## src/rtl/dlx_global_pkg.sv

```systemverilog
// Shared DLX pipeline types: instruction classes and operand forwarding selects.
package dlx_global_pkg;

    typedef enum logic [2:0] {
        ALU    = 3'd0,
        LOAD   = 3'd1,
        STORE  = 3'd2,
        BRANCH = 3'd3,
        JUMP   = 3'd4,
        OTHER  = 3'd5
    } opcode_class;

    typedef enum logic [1:0] {
        FWDSEL_REG            = 2'd0,
        FWDSEL_EX_MEM_ALU_OUT = 2'd1,
        FWDSEL_MEM_WB         = 2'd2
    } fwd_select;

endpackage

```

## src/rtl/dlx_pipe_ctrl.sv

```systemverilog
// DLX pipeline control: load-use and D-cache stalls, branch flush, operand
// forwarding select, halt/illegal drain sequencing and optional performance
// counters. Define DLX_PIPE_CTRL_PERF_EN to build the stall/flush counters;
// without it both counter outputs are tied to zero.
module dlx_pipe_ctrl
    import dlx_global_pkg::*;
#(
    parameter int unsigned HALT_DRAIN_CYCLES = 3
) (
    input  logic        clk,
    input  logic        rst,
    input  opcode_class id_opcode_class,
    input  logic [4:0]  id_ir_rs1,
    input  logic [4:0]  id_ir_rs2,
    input  opcode_class id_ex_opcode_class,
    input  logic [4:0]  id_ex_reg_rd,
    input  logic        id_ex_reg_wen,
    input  logic [4:0]  ex_mem_reg_rd,
    input  logic        ex_mem_reg_wen,
    input  logic [4:0]  mem_wb_reg_rd,
    input  logic        mem_wb_reg_wen,
    input  logic        dc_wait,
    input  logic        id_cond,
    input  logic        id_halt,
    input  logic        id_illegal_instr,
    output logic        stall,
    output logic        id_ex_bubble,
    output logic        if_flush,
    output fwd_select   id_a_fwd_sel,
    output fwd_select   id_b_fwd_sel,
    output logic        halted,
    output logic        illegal_err,
    output logic [15:0] perf_stall_cnt,
    output logic [15:0] perf_flush_cnt
);

    typedef enum logic [1:0] {
        RUN      = 2'd0,
        MEM_WAIT = 2'd1,
        DRAIN    = 2'd2,
        HALTED   = 2'd3
    } state_t;

    state_t      state_q, state_d;
    logic [15:0] drain_cnt_q, drain_cnt_d;
    logic        illegal_err_q, illegal_err_d;
    logic        load_use;

    // The ID instruction class does not affect any control decision here.
    logic unused_id_class;
    assign unused_id_class = ^id_opcode_class;

    // Load in EX whose destination is read by the instruction in ID.
    assign load_use = (id_ex_opcode_class == LOAD) && id_ex_reg_wen &&
                      (id_ex_reg_rd != 5'd0) &&
                      ((id_ex_reg_rd == id_ir_rs1) || (id_ex_reg_rd == id_ir_rs2));

    // Next-state and stall/bubble/flush decode.
    always_comb begin
        state_d       = state_q;
        drain_cnt_d   = drain_cnt_q;
        illegal_err_d = illegal_err_q;
        stall         = 1'b0;
        id_ex_bubble  = 1'b0;
        if_flush      = 1'b0;
        unique case (state_q)
            // MEM_WAIT evaluates exactly like RUN once dc_wait drops, so a
            // branch held in ID during the miss is flushed without delay.
            RUN, MEM_WAIT: begin
                if (dc_wait) begin
                    stall   = 1'b1;
                    state_d = MEM_WAIT;
                end else begin
                    state_d = RUN;
                    if (load_use) begin
                        stall        = 1'b1;
                        id_ex_bubble = 1'b1;
                    end else if (id_halt || id_illegal_instr) begin
                        drain_cnt_d = 16'(HALT_DRAIN_CYCLES);
                        state_d     = DRAIN;
                        if (id_illegal_instr) begin
                            illegal_err_d = 1'b1;
                        end
                    end else if (id_cond) begin
                        if_flush = 1'b1;
                    end
                end
            end
            DRAIN: begin
                stall        = 1'b1;
                id_ex_bubble = 1'b1;
                if (!dc_wait) begin
                    // A zero drain length halts straight away.
                    if (drain_cnt_q <= 16'd1) begin
                        state_d = HALTED;
                    end else begin
                        drain_cnt_d = drain_cnt_q - 16'd1;
                    end
                end
            end
            HALTED: begin
                stall        = 1'b1;
                id_ex_bubble = 1'b1;
            end
            default: begin
                state_d = RUN;
            end
        endcase
    end

    // Control state registers.
    always_ff @(posedge clk or negedge rst) begin
        if (!rst) begin
            state_q       <= RUN;
            drain_cnt_q   <= 16'd0;
            illegal_err_q <= 1'b0;
        end else begin
            state_q       <= state_d;
            drain_cnt_q   <= drain_cnt_d;
            illegal_err_q <= illegal_err_d;
        end
    end

    assign halted      = (state_q == HALTED);
    assign illegal_err = illegal_err_q;

    function automatic fwd_select fwd_for(input logic [4:0] rs);
        if (ex_mem_reg_wen && (ex_mem_reg_rd != 5'd0) && (ex_mem_reg_rd == rs)) begin
            return FWDSEL_EX_MEM_ALU_OUT;
        end else if (mem_wb_reg_wen && (mem_wb_reg_rd != 5'd0) && (mem_wb_reg_rd == rs)) begin
            return FWDSEL_MEM_WB;
        end else begin
            return FWDSEL_REG;
        end
    endfunction

    // Operand forwarding; the younger EX/MEM result wins over MEM/WB.
    always_comb begin
        id_a_fwd_sel = fwd_for(id_ir_rs1);
        id_b_fwd_sel = fwd_for(id_ir_rs2);
    end

`ifdef DLX_PIPE_CTRL_PERF_EN
    logic [15:0] stall_cnt_q;
    logic [15:0] flush_cnt_q;

    // Saturating stall/flush counters; the halted freeze is not a stall event.
    always_ff @(posedge clk or negedge rst) begin
        if (!rst) begin
            stall_cnt_q <= 16'd0;
            flush_cnt_q <= 16'd0;
        end else begin
            if (stall && (state_q != HALTED) && (stall_cnt_q != 16'hFFFF)) begin
                stall_cnt_q <= stall_cnt_q + 16'd1;
            end
            if (if_flush && (flush_cnt_q != 16'hFFFF)) begin
                flush_cnt_q <= flush_cnt_q + 16'd1;
            end
        end
    end

    assign perf_stall_cnt = stall_cnt_q;
    assign perf_flush_cnt = flush_cnt_q;
`else
    assign perf_stall_cnt = 16'd0;
    assign perf_flush_cnt = 16'd0;
`endif

endmodule

```

## config.mk

```make
export PLATFORM = asap7
export DESIGN_NAME = dlx_pipe_ctrl
export DESIGN_NICKNAME = d
export VERILOG_FILES = /design/src/rtl/dlx_global_pkg.sv /design/src/rtl/dlx_pipe_ctrl.sv
export SDC_FILE = /design/constraint.sdc
export NUM_CORES = 1
export LEC_CHECK = 0
export BUFFER_PORTS_ARGS = -buffer_cell BUFx3_ASAP7_75t_R
export CORE_MARGIN = 1
export CORE_UTILIZATION = 50
export CORNER = BC
export CTS_CLUSTER_DIAMETER = 15
export DETAILED_ROUTE_END_ITERATION = 8
export HOLD_SLACK_MARGIN = 3.0
export PLACE_DENSITY = 0.83
export SETUP_SLACK_MARGIN = 2.0
export SLEW_MARGIN = 20
export SYNTH_ARGS = -nofsm -noshare
export SYNTH_HDL_FRONTEND = slang
export SYNTH_SLANG_ARGS = --single-unit
```

## constraint.sdc

```tcl
# times in ps, capacitances in fF
create_clock -name clk -period 550 [get_ports clk]
set_input_delay 82.5 -clock clk [delete_from_list [all_inputs] [get_ports clk]]
set_output_delay 82.5 -clock clk [all_outputs]
set_load 10 [all_outputs]
```

## asap7_excerpts/config.mk

```make
# From asap7/config.mk (excerpt)
# The design's config.mk overrides what is set with ?=.
export DONT_USE_CELLS          = *x1p*_ASAP7* *xp*_ASAP7*
export DONT_USE_CELLS          += SDF* ICG*
export IO_PLACER_H             ?= M4
export IO_PLACER_V             ?= M5
export MIN_ROUTING_LAYER       ?= M2
export MIN_CLK_ROUTING_LAYER   ?= M4
export MAX_ROUTING_LAYER       ?= M7
```

## asap7_excerpts/tech.lef

```lef
# From asap7/lef/asap7_tech_1x_201209.lef (excerpt)
LAYER M2
  TYPE ROUTING ;
  DIRECTION HORIZONTAL ;
  WIDTH 0.018 ;
  PITCH 0.045 0.036 ;
END M2
LAYER M3
  TYPE ROUTING ;
  DIRECTION VERTICAL ;
  PITCH 0.036 ;
  WIDTH 0.018 ;
END M3
LAYER M4
  TYPE ROUTING ;
  DIRECTION HORIZONTAL ;
  PITCH 0.048 ;
  WIDTH 0.024 ;
END M4
LAYER M5
  TYPE ROUTING ;
  DIRECTION VERTICAL ;
  PITCH 0.048 ;
  WIDTH 0.024 ;
END M5
LAYER M6
  TYPE ROUTING ;
  DIRECTION HORIZONTAL ;
  PITCH 0.064 ;
  WIDTH 0.032 ;
END M6
LAYER M7
  TYPE ROUTING ;
  DIRECTION VERTICAL ;
  PITCH 0.064 ;
  WIDTH 0.032 ;
  TYPE ROUTING ;
  DIRECTION VERTICAL ;
END M7
# From asap7/lef/asap7sc7p5t_28_R_1x_220121a.lef (excerpt)
SITE asap7sc7p5t
  CLASS CORE ;
  SIZE 0.054 BY 0.270 ;
END asap7sc7p5t
```

## asap7_excerpts/setRC.tcl

```tcl
# From asap7/setRC.tcl (excerpt)
# Resistance in kohm and capacitance in fF, per um of wire. Final timing uses extracted values instead.
set_layer_rc -layer M2 -resistance 4.62311E-02 -capacitance 1.84542E-01
set_layer_rc -layer M3 -resistance 3.63251E-02 -capacitance 1.53955E-01
set_layer_rc -layer M4 -resistance 2.03083E-02 -capacitance 1.89434E-01
set_layer_rc -layer M5 -resistance 1.93005E-02 -capacitance 1.71593E-01
set_layer_rc -layer M6 -resistance 1.18619E-02 -capacitance 1.76146E-01
set_layer_rc -layer M7 -resistance 1.25311E-02 -capacitance 1.47030E-01
set_wire_rc -signal -resistance 3.23151E-02 -capacitance 1.73323E-01
set_wire_rc -clock -resistance 5.13971E-02 -capacitance 1.44549E-01
```

## asap7_excerpts/cells.lib

```liberty
/* Excerpt of the cell library that the flow read, with its values unchanged. Cells: for some kinds
   of gate, the type with the most total area after synthesis of the first run. It also covers part
   of the worst setup path after layout of the first run. Some of that path's arcs have their delay
   table, in full. Units and nominal conditions, the same in each file, are given once. Other cells,
   attributes and tables are omitted. */
/* asap7/lib/NLDM/asap7sc7p5t_AO_RVT_FF_nldm_211120.lib.gz */
library (asap7sc7p5t_AO_RVT_FF_nldm_211120) {
  delay_model : table_lookup;
  capacitive_load_unit (1,ff);
  leakage_power_unit : "1pW";
  time_unit : "1ps";
  voltage_unit : "1V";
  nom_temperature : 0;
  nom_voltage : 0.77;
  operating_conditions (PVT_0P77V_0C) {
    process : 1;
    temperature : 0;
    voltage : 0.77;
  }
  lu_table_template (delay_template_7x7_x1) {
    variable_1 : input_net_transition;
    variable_2 : total_output_net_capacitance;
  }
  cell (AO21x1_ASAP7_75t_R) {
    area : 0.08748;
    leakage_power () {
      value : 82.0151;
    }
    pin (Y) {
      direction : output;
      function : "(A1 * A2) + (B)";
      max_capacitance : 46.08;
      timing () {
        related_pin : "A1";
        timing_sense : positive_unate;
        timing_type : combinational;
        cell_fall (delay_template_7x7_x1) {
          index_1 ("5, 10, 20, 40, 80, 160, 320");
          index_2 ("0.72, 1.44, 2.88, 5.76, 11.52, 23.04, 46.08");
          values ( \
            "14.2571, 16.4411, 20.2241, 27.1479, 40.5492, 67.1766, 120.356", \
            "15.7496, 17.9323, 21.7202, 28.649, 42.0583, 68.6894, 121.87", \
            "18.6259, 20.8265, 24.6215, 31.5558, 44.9752, 71.6158, 124.8", \
            "22.8343, 25.0844, 28.9883, 36.0342, 49.4996, 76.1285, 129.303", \
            "28.8652, 31.261, 35.103, 42.2648, 55.7363, 82.5066, 135.692", \
            "37.7409, 40.306, 44.4185, 51.5643, 65.0574, 91.8543, 145.171", \
            "51.3679, 54.197, 58.655, 65.942, 79.5256, 106.239, 159.547" \
          );
        }
      }
    }
    pin (A1) {
      direction : input;
      capacitance : 0.620008;
      rise_capacitance : 0.620008;
      fall_capacitance : 0.611597;
    }
    pin (A2) {
      direction : input;
      capacitance : 0.634173;
      rise_capacitance : 0.634173;
      fall_capacitance : 0.634001;
    }
    pin (B) {
      direction : input;
      capacitance : 0.634463;
      rise_capacitance : 0.626818;
      fall_capacitance : 0.634463;
    }
  }
}
/* asap7/lib/NLDM/asap7sc7p5t_INVBUF_RVT_FF_nldm_220122.lib.gz */
library (asap7sc7p5t_INVBUF_RVT_FF_nldm_211120) {
  lu_table_template (delay_template_7x7_x1) {
    variable_1 : input_net_transition;
    variable_2 : total_output_net_capacitance;
  }
  cell (BUFx2_ASAP7_75t_R) {
    area : 0.0729;
    leakage_power () {
      value : 86.9786;
    }
    pin (Y) {
      direction : output;
      function : "A";
      max_capacitance : 92.16;
    }
    pin (A) {
      direction : input;
      capacitance : 0.577042;
      rise_capacitance : 0.577042;
      fall_capacitance : 0.576706;
    }
  }
  cell (BUFx3_ASAP7_75t_R) {
    area : 0.08748;
    pin (Y) {
      direction : output;
      function : "A";
      max_capacitance : 92.16;
      timing () {
        related_pin : "A";
        timing_sense : positive_unate;
        timing_type : combinational;
        cell_rise (delay_template_7x7_x1) {
          index_1 ("5, 10, 20, 40, 80, 160, 320");
          index_2 ("1.44, 2.88, 5.76, 11.52, 23.04, 46.08, 92.16");
          values ( \
            "11.5991, 13.2707, 16.1685, 21.4832, 31.7658, 52.1587, 92.8633", \
            "13.1278, 14.7776, 17.6644, 22.9715, 33.2555, 53.6453, 94.3518", \
            "15.8255, 17.495, 20.3944, 25.6585, 35.9459, 56.3511, 97.0527", \
            "19.397, 21.1285, 24.0605, 29.4169, 39.6587, 60.0748, 100.767", \
            "24.01, 25.8579, 28.8689, 34.2457, 44.549, 64.9698, 105.804", \
            "29.7434, 31.8028, 35.0564, 40.4207, 50.6544, 71.1613, 111.883", \
            "36.184, 38.5544, 42.1955, 48.0169, 58.3653, 78.6883, 119.356" \
          );
        }
      }
    }
    pin (A) {
      direction : input;
      capacitance : 0.693513;
      rise_capacitance : 0.693366;
      fall_capacitance : 0.693513;
    }
  }
}
/* asap7/lib/NLDM/asap7sc7p5t_SIMPLE_RVT_FF_nldm_211120.lib.gz */
library (asap7sc7p5t_SIMPLE_RVT_FF_nldm_250407) {
  lu_table_template (delay_template_7x7) {
    variable_1 : input_net_transition;
    variable_2 : total_output_net_capacitance;
  }
  cell (OR5x1_ASAP7_75t_R) {
    area : 0.11664;
    pin (Y) {
      direction : output;
      function : "(A) + (B) + (C) + (D) + (E)";
      max_capacitance : 46.08;
      timing () {
        related_pin : "E";
        timing_sense : positive_unate;
        timing_type : combinational;
        cell_fall (delay_template_7x7) {
          index_1 ("5, 10, 20, 40, 80, 160, 320");
          index_2 ("0.72, 1.44, 2.88, 5.76, 11.52, 23.04, 46.08");
          values ( \
            "31.5083, 34.6834, 39.835, 48.3359, 63.0679, 90.3514, 143.77", \
            "32.3439, 35.5111, 40.6736, 49.1681, 63.9006, 91.1815, 144.6", \
            "33.7983, 36.968, 42.1233, 50.6051, 65.3382, 92.6386, 146.06", \
            "36.176, 39.3605, 44.5211, 53.0345, 67.7755, 95.0875, 148.482", \
            "39.1863, 42.4702, 47.7857, 56.4203, 71.3412, 98.781, 152.188", \
            "43.464, 46.8916, 52.3713, 61.2829, 76.4368, 104.05, 157.606", \
            "50.9656, 54.6716, 60.5459, 69.905, 85.5438, 113.487, 167.243" \
          );
        }
      }
    }
    pin (A) {
      direction : input;
      capacitance : 0.56734;
      rise_capacitance : 0.56734;
      fall_capacitance : 0.565436;
    }
    pin (B) {
      direction : input;
      capacitance : 0.522478;
      rise_capacitance : 0.511084;
      fall_capacitance : 0.522478;
    }
    pin (C) {
      direction : input;
      capacitance : 0.520474;
      rise_capacitance : 0.508527;
      fall_capacitance : 0.520474;
    }
    pin (D) {
      direction : input;
      capacitance : 0.52088;
      rise_capacitance : 0.508005;
      fall_capacitance : 0.52088;
    }
    pin (E) {
      direction : input;
      capacitance : 0.561649;
      rise_capacitance : 0.547954;
      fall_capacitance : 0.561649;
    }
  }
  cell (XNOR2x2_ASAP7_75t_R) {
    area : 0.16038;
    cell_leakage_power : 154.365;
    leakage_power () {
      value : 154.365;
    }
    pin (Y) {
      direction : output;
      function : "(A * B) + (!A * !B)";
      max_capacitance : 92.16;
    }
    pin (A) {
      direction : input;
      capacitance : 1.08224;
      rise_capacitance : 1.07583;
      fall_capacitance : 1.08224;
    }
    pin (B) {
      direction : input;
      capacitance : 1.01434;
      rise_capacitance : 1.01434;
      fall_capacitance : 0.918217;
    }
  }
}
/* asap7/lib/NLDM/asap7sc7p5t_SEQ_RVT_FF_nldm_220123.lib */
library (asap7sc7p5t_SEQ_RVT_FF_nldm_220123) {
  cell (DFFASRHQNx1_ASAP7_75t_R) {
    area : 0.37908;
    leakage_power () {
      value : 190.671;
    }
    pin (QN) {
      direction : output;
      function : "IQN";
      max_capacitance : 46.08;
    }
    pin (CLK) {
      direction : input;
      capacitance : 0.503152;
      rise_capacitance : 0.503152;
      fall_capacitance : 0.502958;
    }
    pin (D) {
      direction : input;
      capacitance : 0.623429;
      rise_capacitance : 0.623429;
      fall_capacitance : 0.620511;
    }
    pin (RESETN) {
      direction : input;
      capacitance : 0.802909;
      rise_capacitance : 0.802909;
      fall_capacitance : 0.800303;
    }
    pin (SETN) {
      direction : input;
      capacitance : 1.16446;
      rise_capacitance : 1.16211;
      fall_capacitance : 1.16446;
    }
    ff (IQN,IQNN) {
      clear : "!SETN";
      clocked_on : "CLK";
      next_state : "!D";
      preset : "!RESETN";
    }
  }
}
```

# After elaboration in Yosys (flattened, before gate mapping)
# Index checks and enable logic that the tools add are counted.
dict set report word_totals {
  reg_bits 19
  in_bits 40
  output_inout_bits 41
  elab_cells 70
}
dict set report classes {
  addsub 1
  n_lt_le_gt_ge 1
  eq_ne 16
  n_mux 26
  n_bitwise 2
  reduce_logical 21
}
# operator n
set ops {}
lappend ops {{$mux W16} 5}
lappend ops {{$pmux W16 S2} 1}
lappend ops {{$eq A5 B5 Y1} 6}
lappend ops {{$mux W2} 9}
lappend ops {{$le A16 B1 Y1 const B} 1}
lappend ops {{$sub A16 B1 Y16 const B} 1}
lappend ops {{$reduce_bool A5 Y1} 3}
lappend ops {{$ne A2 B2 Y1 const B} 6}
lappend ops {{$logic_and A1 B1 Y1} 9}
lappend ops {{$mux W1} 8}
lappend ops {{$reduce_and A6 Y1} 1}
lappend ops {{$reduce_and A5 Y1} 1}
lappend ops {{$eq A2 B2 Y1 const B} 2}
lappend ops {{$pmux W1 S2} 2}
lappend ops {{$pmux W2 S2} 1}
lappend ops {{$reduce_or A2 Y1} 2}
lappend ops {{$eq A3 B1 Y1 const B} 1}
lappend ops {{$reduce_and A3 Y1} 1}
lappend ops {{$eq A2 B1 Y1 const B} 1}
lappend ops {{$logic_not A2 Y1} 1}
lappend ops {{$logic_or A1 B1 Y1} 2}
lappend ops {{$not A1 Y1} 2}
lappend ops {{$reduce_bool A2 Y1} 1}

# Depth between registers and ports, before layout
# Gate-level depths: netlist of the first run.
dict set report depth {
  ltp_word 7
  mapped_depth 7
  depth_no_buf 5
}

# Least setup slack after synthesis of the first run
# OpenSTA, ideal clock, no wires.
dict set report synth_path {
  kind {input to output}
  from {input port id_ex_reg_rd[1]}
  to {output port if_flush}
  t_arrival_ps 218.7
  t_required_ps 467.5
  path_slack_ps 248.8
  stages 5
  path_buffers 0
  cell_sequence {XOR2x2 OR5x1 AO21x1 AND3x1 AND3x1}
}
dict set report synth_via {
  elab_chain_cells 6
  elab_cells_between_ends 9
  cone_classes {eq/ne: 2; mux: 3; reduce/logical: 4}
}
# item line
set synth_rtl {}
lappend synth_rtl {{start: declaration} dlx_pipe_ctrl.sv:16} ;# input logic [4:0] id_ex_reg_rd,
lappend synth_rtl {{$eq A5 B5 Y1 or $reduce_bool A5 Y1 (tied branches)} {dlx_pipe_ctrl.sv:56, dlx_pipe_ctrl.sv:55}}
lappend synth_rtl {{$logic_or A1 B1 Y1 or $logic_and A1 B1 Y1 (tied branches)} {dlx_pipe_ctrl.sv:56, dlx_pipe_ctrl.sv:54}}
lappend synth_rtl {{$logic_and A1 B1 Y1 (*)} dlx_pipe_ctrl.sv:55} ;# (id_ex_reg_rd != 5'd0) &&
lappend synth_rtl {{$mux W1 (*)} dlx_pipe_ctrl.sv:75} ;# if (load_use) begin
lappend synth_rtl {{$mux W1 (*)} dlx_pipe_ctrl.sv:70} ;# if (dc_wait) begin
lappend synth_rtl {{$mux W1 (*)} dlx_pipe_ctrl.sv:66} ;# unique case (state_q)
lappend synth_rtl {{end: declaration} dlx_pipe_ctrl.sv:28} ;# output logic if_flush,
# Mark *: on every way between the ends. The rest lies on a longest branch, timed or not.

# Worst setup path after layout of the first run
dict set report layout_path {
  from {input port id_ir_rs2[1]}
  to {output port if_flush}
}
dict set report layout_via {
  elab_chain_cells 6
}
# item line
set layout_rtl {}
lappend layout_rtl {{start: declaration} dlx_pipe_ctrl.sv:14} ;# input logic [4:0] id_ir_rs2,
lappend layout_rtl {{$eq A5 B5 Y1} dlx_pipe_ctrl.sv:56} ;# ((id_ex_reg_rd == id_ir_rs1) || (id_ex_reg_rd == id_ir_rs2));
lappend layout_rtl {{$logic_or A1 B1 Y1} dlx_pipe_ctrl.sv:56}
lappend layout_rtl {{$logic_and A1 B1 Y1} dlx_pipe_ctrl.sv:55}
lappend layout_rtl {{$mux W1} dlx_pipe_ctrl.sv:75}
lappend layout_rtl {{$mux W1} dlx_pipe_ctrl.sv:70}
lappend layout_rtl {{$mux W1} dlx_pipe_ctrl.sv:66}
# Every way passes these cells.

# The excerpt's cells in the synthesized netlist of the first run
# cell_type n total_area_um2
set synth_cell_usage {}
lappend synth_cell_usage {DFFASRHQNx1 19 7.203}
lappend synth_cell_usage {XNOR2x2 20 3.208}
lappend synth_cell_usage {BUFx2 35 2.552}
lappend synth_cell_usage {AO21x1 18 1.575}
lappend synth_cell_usage {OR5x1 3 0.350}
lappend synth_cell_usage {{types not in the excerpt (27)} 123 12.218}
lappend synth_cell_usage {total 218 27.104}

# Worst setup path after layout of the first run, arc by arc
# With extracted wires. A load is pins plus wire; the timer also models wire resistance, so a delay can differ from the table's value at that load.
dict set report layout_path_start {
  kind {input to output}
  input_arrival_ps 82.5
}
# cell_type pins edges wire_delay_in_ps in_slew_ps fanout output_load_fF cell_delay_ps
set layout_arcs {}
lappend layout_arcs {BUFx3 A->Y rise->rise 0.1 0.2 3 3.55 12.4}
lappend layout_arcs {XOR2x2 A->Y rise->fall 0.2 10.5 1 0.73 19.5}
lappend layout_arcs {OR5x1 E->Y fall->fall 0.1 6.6 2 3.91 42.9}
lappend layout_arcs {AO21x1 A1->Y fall->fall 0.4 29.0 3 2.67 25.9}
lappend layout_arcs {AND3x1 C->Y fall->fall 0.3 17.2 3 2.36 19.3}
lappend layout_arcs {AND3x1 B->Y fall->fall 0.1 14.9 1 0.75 13.9}
lappend layout_arcs {BUFx3 A->Y fall->fall 0.1 6.5 1 10.23 20.2}
dict set report layout_capture {
  t_arrival_ps 238.7
  t_required_ps 467.5
  path_slack_ps 228.8
}

==> results of run 1 <==
[worst max-delay path, cell delays in order]
cell and delay, ps:
BUFx3 12, XOR2x2 20, OR5x1 43, AO21x1 26, AND3x1 19, AND3x1 14, BUFx3 20
[metal layers]
metal | global-route usage (%) | up-vias
M7 | 0 | -
M6 | 0 | 0
M5 | 4.26 | 0
M4 | 3.38 | 55
M3 | 14.7 | 150
M2 | 15.1 | 1076
M1 | - | 785
[power groups by stage]
stage / Combinational, mW / Sequential [mW] / Clock, mW
after floorplan: 0.162 / 0.0881 / 0
final: 0.175 / 0.0933 / 0.0264
after CTS: 0.174 / 0.0930 / 0.0264
after detailed placement: 0.173 / 0.0945 / 0
after global routing: 0.182 / 0.0949 / 0.0277
after global placement: 0.172 / 0.0942 / 0
[metrics by stage]
step,util [%],area [µm²]
global route,62.5,32.0
floorplan,-,29.2
global placement,62.0,31.7
detailed placement,62.0,31.7
CTS,62.5,32.0
finish,62.5,32.0
[cells by family after synthesis]
logic type | Yosys count | synth area share [%]
other cells | 2 | 0.323
flops | 19 | 26.6
compound gates | 48 | 18.6
simple gates | 61 | 22.5
buf+inv | 58 | 14.3
xor+xnor | 30 | 17.8
[layout by cell type, fill, tap and decap left out]
| cell type | synthesis | routed |
|---|---|---|
| BUFx3 | 0 | 45 |
| TIELOx1 | 1 | 32 |
| AO21x2 | 5 | 5 |
| NAND2x1 | 4 | 4 |
| XNOR2x2 | 20 | 20 |
| OA211x2 | 1 | 1 |
| AOI21x1 | 7 | 7 |
| AND5x1 | 3 | 3 |
| AO22x2 | 3 | 3 |
| OA22x2 | 1 | 1 |
| NAND3x2 | 1 | 1 |
| AND3x1 | 15 | 15 |
| INVx1 | 20 | 20 |
| OR5x1 | 3 | 3 |
| NOR2x1 | 13 | 13 |
| AND2x2 | 6 | 6 |
| AO21x1 | 18 | 18 |
| NAND3x1 | 2 | 2 |
| OR3x4 | 1 | 1 |
| AND4x2 | 1 | 1 |
| BUFx2 | 35 | 4 |
| DFFASRHQNx1 | 19 | 19 |
| AO32x1 | 4 | 4 |
| XOR2x2 | 10 | 10 |
| TIEHIx1 | 1 | 19 |
| AO221x1 | 1 | 1 |
| OR3x2 | 1 | 1 |
| OR4x1 | 2 | 2 |
| OAI21x1 | 1 | 1 |
| OA21x2 | 7 | 7 |
| OR3x1 | 1 | 1 |
| AND4x1 | 8 | 8 |
[sequential cells by signal, summed over array words and instances (netlist names)]
| register | flops |
|---|---|
| drain_cnt_q | 16 |
| illegal_err | 1 |
| state_q | 2 |
[path summary, 6_finish.rpt]
path	from	endpoint	slack, ps	cells past startpoint
max	id_ir_rs2[1]	if_flush	229	7
min	drain_cnt_q[15]$_DFFE_PN0P_	drain_cnt_q[15]$_DFFE_PN0P_	38	1
max reg2reg	drain_cnt_q[8]$_DFFE_PN0P_	drain_cnt_q[10]$_DFFE_PN0P_	326	5
min reg2reg	drain_cnt_q[15]$_DFFE_PN0P_	drain_cnt_q[15]$_DFFE_PN0P_	38	1
max in group asynchronous	rst	drain_cnt_q[3]$_DFFE_PN0P_	492	1
min in group asynchronous	rst	drain_cnt_q[5]$_DFFE_PN0P_	46	1
[area by class of cell]
class,instances,area [µm²]
clock buffers,4,0.292
fillers,296,19.2
inverters,20,0.875
multi-input cells,139,16.0
flip-flops and latches,19,7.20
well taps,52,1.52
tie cells,51,2.23
repair buffers,45,3.94
==> flow_summary.ini, run 1 <==
[outcome]
status = completed

[synth]
async_flop_share_pct = 100
synth_top_area_cell = DFFASRHQNx1
ys_seq_area_share_pct = 26.6
yosysTopAreaCellShare_pct = 26.6
postSynthCellCount = 218
synth_flop_cell = DFFASRHQNx1
ys_seq_elements = 19
synthTopCellsByArea = DFFASRHQNx1 27%, XNOR2x2 12%, BUFx2 9.4%
syn_area_per_cell_um2 = 0.124
yosysWarnings = 1
synth_area_um2 = 27.1
synthTopCellsByCount = 35 x BUFx2, 20 x INVx1, 20 x XNOR2x2, 19 x DFFASRHQNx1, 18 x AO21x1
synth.most_common_cell = BUFx2
yosysUniqueCellTypes = 32

[placement]
dpl.hpwl_um = 443
portBuffers = 45
placed_cells = 326
gp_congestion = 0.532
dp_slack_ps = 229

[sta]
fin_crit_ps = 321
tightestPinTransition_ps = 105
layout_setup_ws_ps = 229
hold_viol = 0
fin_setup_tns_ps = 0
fin_crit_sh_pct = 58.4
finalMaxSlewViolations = 0
fin_worst_skew_ps = 2.93
rsz0062_at_grt = false
setup_violations = 0
whs_ps = 38.5
timing.fmax_mhz = 3110
slew_headroom_pct = 67.3

[floorplanning]
fp-row-count = 26
io_pins = 81
initial_core_util_pct = 53.0
die_x_um = 9.36
coreArea_um2 = 51.2
dieArea_um2 = 87.6
die_h_um = 9.36

[clocking]
clock_latency_ps = 34
cts_root_buf = BUFx2
hold_buffers = 0
clock_path_buffers = 2
postCtsSetupBuffers = 0
ctsResizeCount = 0
cts_max_level = 1
numCtsBuffers = 3
cts_num_sinks = 19
path_clk_slew_ps = 25
cts_tree = built

[setup_path]
critPathArrivalTime_ps = 239
path_class = input pin to output port
cp_max_fo = 3
end_kind = output port
crit_required_ps = 468
cp-start-kind = input pin

[routing]
num_vias = 2066
wl_per_cell_um = 1.62
drc = 0
first_pass_iters = 2
routed-wl-m3_um = 253
topRoutingLayerUsed = M5
routed_wl_um = 535
drt-vias-per-instance = 6.26
initialDrtViolationCount = 29
ant_nets = 0
wl_m2_um = 178
wl_m4_um = 57

[power_and_ir_drop]
switching_power_mw = 0.135
seqPwrFrac_pct = 31.7
finalPower_mw = 0.294
p_leak_nw = 18.9
pwr-share-clk_pct = 9.0
ir_worst_vdd_mv = 1.96
swShare_pct = 45.9
power.density_nw_per_um2 = 9190
p_int_mw = 0.159
pwr-share-comb_pct = 59.3

[global_routing]
grt_max_degree = 20
grt_pass1_wl_um = 881
grt_usage_pct = 7.60
grt_pass1_vias = 2098
gr-total-overflow = 0

[flow_run]
maxCapViolCount = 0

[final_layout]
area_delta_synth_final_pct = 18.1
antenna_cells = 0
fin_cells = 330
drive_gt1_share_pct = 38.1
num-nets-final = 319

[min_path]
holdCritPathClass = flip-flop to flip-flop
Power figures use the tool's default switching activity.
==> run 2: changes to the inputs <==
- CORE_UTILIZATION: 50 -> 46
- PLACE_DENSITY: 0.83 -> 0.81
- clock period: 550 -> 270 ps (I/O delays scaled with it)
==> run 2 against run 1 <==
Via count is 0.63% higher. Flip-flop and latch count is the same. First-iteration DRC count is 100% higher. Utilization decreased by 6.7 points. Combinational power up 100%. Sequential power grew 100%. Critical path depth unchanged. Clock-buffer cell count unchanged. Largest power group unchanged. Highest routed layer unchanged. Critical path type unchanged. Clock power grew 100%.
==> flow_summary.ini, run 2 (synthesis gave the netlist of run 1 again) <==
[final_layout]
largest_reg_flops = 16
layout_commonest_cell = BUFx3
mostFrequentLayoutCells = 45 x BUFx3, 32 x TIELOx1, 20 x INVx1, 20 x XNOR2x2
largest-register = drain_cnt_q
fin_cells = 334
drive_gt1_share_pct = 38.1
num-nets-final = 319
antenna_cells = 0
area_delta_synth_final_pct = 18.5
n_fill_cell = 328

[outcome]
status = completed

[clocking]
numCtsBuffers = 3
cts_max_level = 1
cts_num_sinks = 19
clock_latency_ps = 34
ctsResizeCount = 0
postCtsSetupBuffers = 0
cts_tree = built
cts_root_buf = BUFx2
hold_buffers = 0
clock_path_buffers = 2
path_clk_slew_ps = 24

[floorplanning]
die_h_um = 9.68
io_pins = 81
die_x_um = 9.68
fp-row-count = 28
coreArea_um2 = 57.6
dieArea_um2 = 93.6
initial_core_util_pct = 47.1

[flow_run]
maxCapViolCount = 0

[routing]
wl_per_cell_um = 1.60
wl_m2_um = 178
drc = 0
num_vias = 2079
drt-vias-per-instance = 6.22
routed_wl_um = 534
routed-wl-m3_um = 242
ant_nets = 0
wl_m4_um = 58
first_pass_iters = 3
initialDrtViolationCount = 59

[sta]
setup_violations = 0
tightestPinTransition_ps = 109
fin_crit_ps = 236
slew_headroom_pct = 65.9
finalMaxSlewViolations = 0
fin_setup_tns_ps = 0
hold_viol = 0
rsz0062_at_grt = false
timing.fmax_mhz = 4240
fin_worst_skew_ps = 2.41
fin_crit_sh_pct = 87.4

[power_and_ir_drop]
ir_worst_vdd_mv = 3.69
p_leak_nw = 18.9
finalPower_mw = 0.600
power.density_nw_per_um2 = 18700

[global_routing]
grt_pass1_wl_um = 890
grt_max_degree = 20
gr-total-overflow = 0
grt_pass1_vias = 2103
grt_usage_pct = 7.33

[setup_path]
cp-start-kind = input pin
path_class = input pin to output port
cp_max_fo = 3
crit_required_ps = 230
critPathArrivalTime_ps = 196
end_kind = output port

[placement]
gp_congestion = 0.541
portBuffers = 45
dpl.hpwl_um = 437
placed_cells = 330

[min_path]
holdCritPathClass = input pin to asynchronous set/reset pin
run 2: cell counts in the layout (fill, tap and decap cells not counted):
No cell type changed its count.
run 2: area by class of cell:
type	count	area, µm²	area share [%]
Inverter	20	0.875	2.72
Tie cell	51	2.23	6.95
Multi-Input combinational cell	139	16.0	49.7
Sequential cell	19	7.20	22.4
Clock buffer	4	0.292	0.908
Timing Repair Buffer	45	3.94	12.3
Tap cell	56	1.63	5.08
run 2: path summary, 6_finish.rpt:
kind                                        startpoint  slack [ps]                     endpoint  depth (start not counted)
setup / recovery                          id_ir_rs2[1]          34                     if_flush                          7
hold / removal                                     rst           5  drain_cnt_q[12]$_DFFE_PN0P_                          1
setup reg to reg            drain_cnt_q[8]$_DFFE_PN0P_          44  drain_cnt_q[10]$_DFFE_PN0P_                          5
hold reg to reg            drain_cnt_q[15]$_DFFE_PN0P_          39  drain_cnt_q[15]$_DFFE_PN0P_                          1
max in group asynchronous                          rst         252       state_q[0]$_DFFE_PN0P_                          1
min in group clk                      id_illegal_instr          18      illegal_err$_DFFE_PN0P_                          2
run 2: where the power goes:
group          internal, mW  switching, mW
clock                0.0198         0.0331
combinational         0.166          0.191
sequential            0.139         0.0512
run 2: worst max-delay path: stages:
cell	delay, ps
BUFx3	12
XOR2x2	19
OR5x1	43
AO21x1	26
AND3x1	19
AND3x1	14
BUFx3	20
run 2: stage by stage:
step | worst slack [ps] | area, µm² | hold slack [ps] | util (%)
detailed placement | 34.2 | 31.8 | 38.4 | 55.3
floorplan | 52.8 | 29.2 | 23.6 | -
CTS | 33.5 | 32.1 | 5.63 | 55.8
finish | 33.9 | 32.1 | 4.88 | 55.8
global placement | 34.0 | 31.8 | 36.8 | 55.3
global route | 31.0 | 32.1 | 4.99 | 55.8
run 2: routing by layer:
metal  global-route usage, %  up-vias  share of wire (%)
M1                         -      785                  -
M2                      15.1     1081                 33
M4                      3.11       48                 11
M3                      13.7      165                 45
M7                         0        -                  0
M5                      4.18        0                 10
M6                         0        0                  0
==> run 3: changes to the inputs <==
- CORE_MARGIN: 1 -> 3
==> run 3 against run 2 <==
Clock power is 41% higher. Hold slack gained 9.6 ps. Combinational power hardly changed. Highest routed layer unchanged. Wire length rose by 28%. Largest power group unchanged. Utilization up 2.4 points. Sequential power barely moved. Sequential share of layout area is 0.12 points lower. Global-route usage decreased by 3.0 points. Worst setup slack got worse by 2.3 ps.
==> flow_summary.ini, run 3 (synthesis gave the netlist of run 1 again) <==
[routing]
initialDrtViolationCount = 59
drc = 0
drt-vias-per-instance = 6.02
wl_per_cell_um = 2.05
first_pass_iters = 3
routed_wl_um = 681
ant_nets = 0
num_vias = 2003

[final_layout]
layout_commonest_cell = BUFx3
largest-register = drain_cnt_q
antenna_cells = 0
mostFrequentLayoutCells = 45 x BUFx3, 32 x TIELOx1, 20 x INVx1, 20 x XNOR2x2
drive_gt1_share_pct = 38.4
final_area_um2 = 32.3
fin_cells = 333
area_delta_synth_final_pct = 19.2
num-nets-final = 320
largest_reg_flops = 16

[global_routing]
grt_pass1_vias = 2003
grt_max_degree = 20
use_m3_pct = 7.90
grt_use_m2_pct = 6.71
grt_util_m4_pct = 4.74
grt_pass1_wl_um = 1020
top_usage_layer = M3
grt_usage_pct = 4.38
gr-total-overflow = 0

[placement]
portBuffers = 45
placed_cell_area_um2 = 31.8
placed_cells = 328
gp_congestion = 0.527
dp_slack_ps = 32.7
dpl.hpwl_um = 593

[flow_run]
maxCapViolCount = 0

[clocking]
path_clk_slew_ps = 27
clock_path_buffers = 2
ctsResizeCount = 0
cts_num_sinks = 19
numCtsBuffers = 3
clock_latency_ps = 35
cts_tree = built
postCtsSetupBuffers = 0
cts_max_level = 1
cts_root_buf = BUFx2

[power_and_ir_drop]
ir_worst_vdd_mv = 4.84
finalPower_mw = 0.620
power.density_nw_per_um2 = 19200
p_leak_nw = 19.1

[setup_path]
path_class = input pin to output port
reg2regPathDepth = 5
crit_required_ps = 230
end_kind = output port
r2r-end = drain_cnt_q[10]$_DFFE_PN0P_
critPathArrivalTime_ps = 198
cp-start-kind = input pin
reg2reg_slack_ps = 46
r2r_start = drain_cnt_q[8]$_DFFE_PN0P_
cp_max_fo = 3

[floorplanning]
io_pins = 81
die_h_um = 13.7
initial_core_util_pct = 48.8
die_x_um = 13.7
fp-row-count = 27
coreArea_um2 = 55.5
dieArea_um2 = 187

[min_path]
holdCritPathClass = input pin to asynchronous set/reset pin

[sta]
tightestPinTransition_ps = 105
rsz0062_at_grt = false
fin_crit_sh_pct = 88.3
setup_violations = 0
fin_crit_ps = 238
layout_setup_ws_ps = 31.6
timing.fmax_mhz = 4190
fin_setup_tns_ps = 0
finalMaxSlewViolations = 0
slew_headroom_pct = 67.1
hold_viol = 0
fin_worst_skew_ps = 3.61

[outcome]
status = completed
[run 3: changes by cell type in the layout (fill, tap and decap cells not counted), sizes merged]
cell | before | now
BUF | 49 | 50
[run 3: routing by layer]
layer	routed length, µm	vias up
M7	0	-
M6	0	0
M5	69	0
M4	140	40
M3	286	133
M2	185	1043
M1	-	787
[run 3: worst max-delay path: stages]
cell	delay, ps
BUFx3	12
XOR2x2	19
OR5x1	43
AO21x1	26
AND3x1	20
AND3x1	14
BUFx3	20
[run 3: what timing repair did]
action	in CTS	in global routing
hold buffers	0	1
hold endpoints to repair	0	6
setup endpoints to repair	0	0
[run 3: final cells by class]
cell class / count / area [µm²]
Inverter: 20 / 0.875
Timing Repair Buffer: 46 / 4.01
Tie cell: 51 / 2.23
Sequential cell: 19 / 7.20
Tap cell: 54 / 1.57
Clock buffer: 4 / 0.452
Multi-Input combinational cell: 139 / 16.0
Fill cell: 310 / 23.2
[run 3: how the worst max path moves through the flow]
stage / from / end / slack, ps / cells past startpoint
after CTS: id_ir_rs2[1] / if_flush / 32 / 7
after detailed placement: id_ir_rs2[1] / if_flush / 33 / 7
after floorplan: id_ex_reg_rd[1] / if_flush / 53 / 5
after global routing: id_ir_rs2[1] / if_flush / 28 / 7
after global placement: id_ir_rs2[1] / if_flush / 33 / 7
final: id_ir_rs2[1] / if_flush / 32 / 7
[run 3: through the flow]
stage	hold slack (ps)	utilization, %
floorplan	23.6	-
global placement	36.7	57.2
detailed placement	36.2	57.2
CTS	3.98	58.1
global route	13.0	58.2
finish	14.5	58.2
[run 3: power by group]
| part | internal (mW) | switching (mW) | total [mW] |
|---|---|---|---|
| Sequential | 0.139 | 0.0506 | 0.189 |
| Combinational | 0.166 | 0.189 | 0.355 |
| Clock | 0.0401 | 0.0349 | 0.0749 |
| Total | 0.345 | 0.275 | 0.620 |
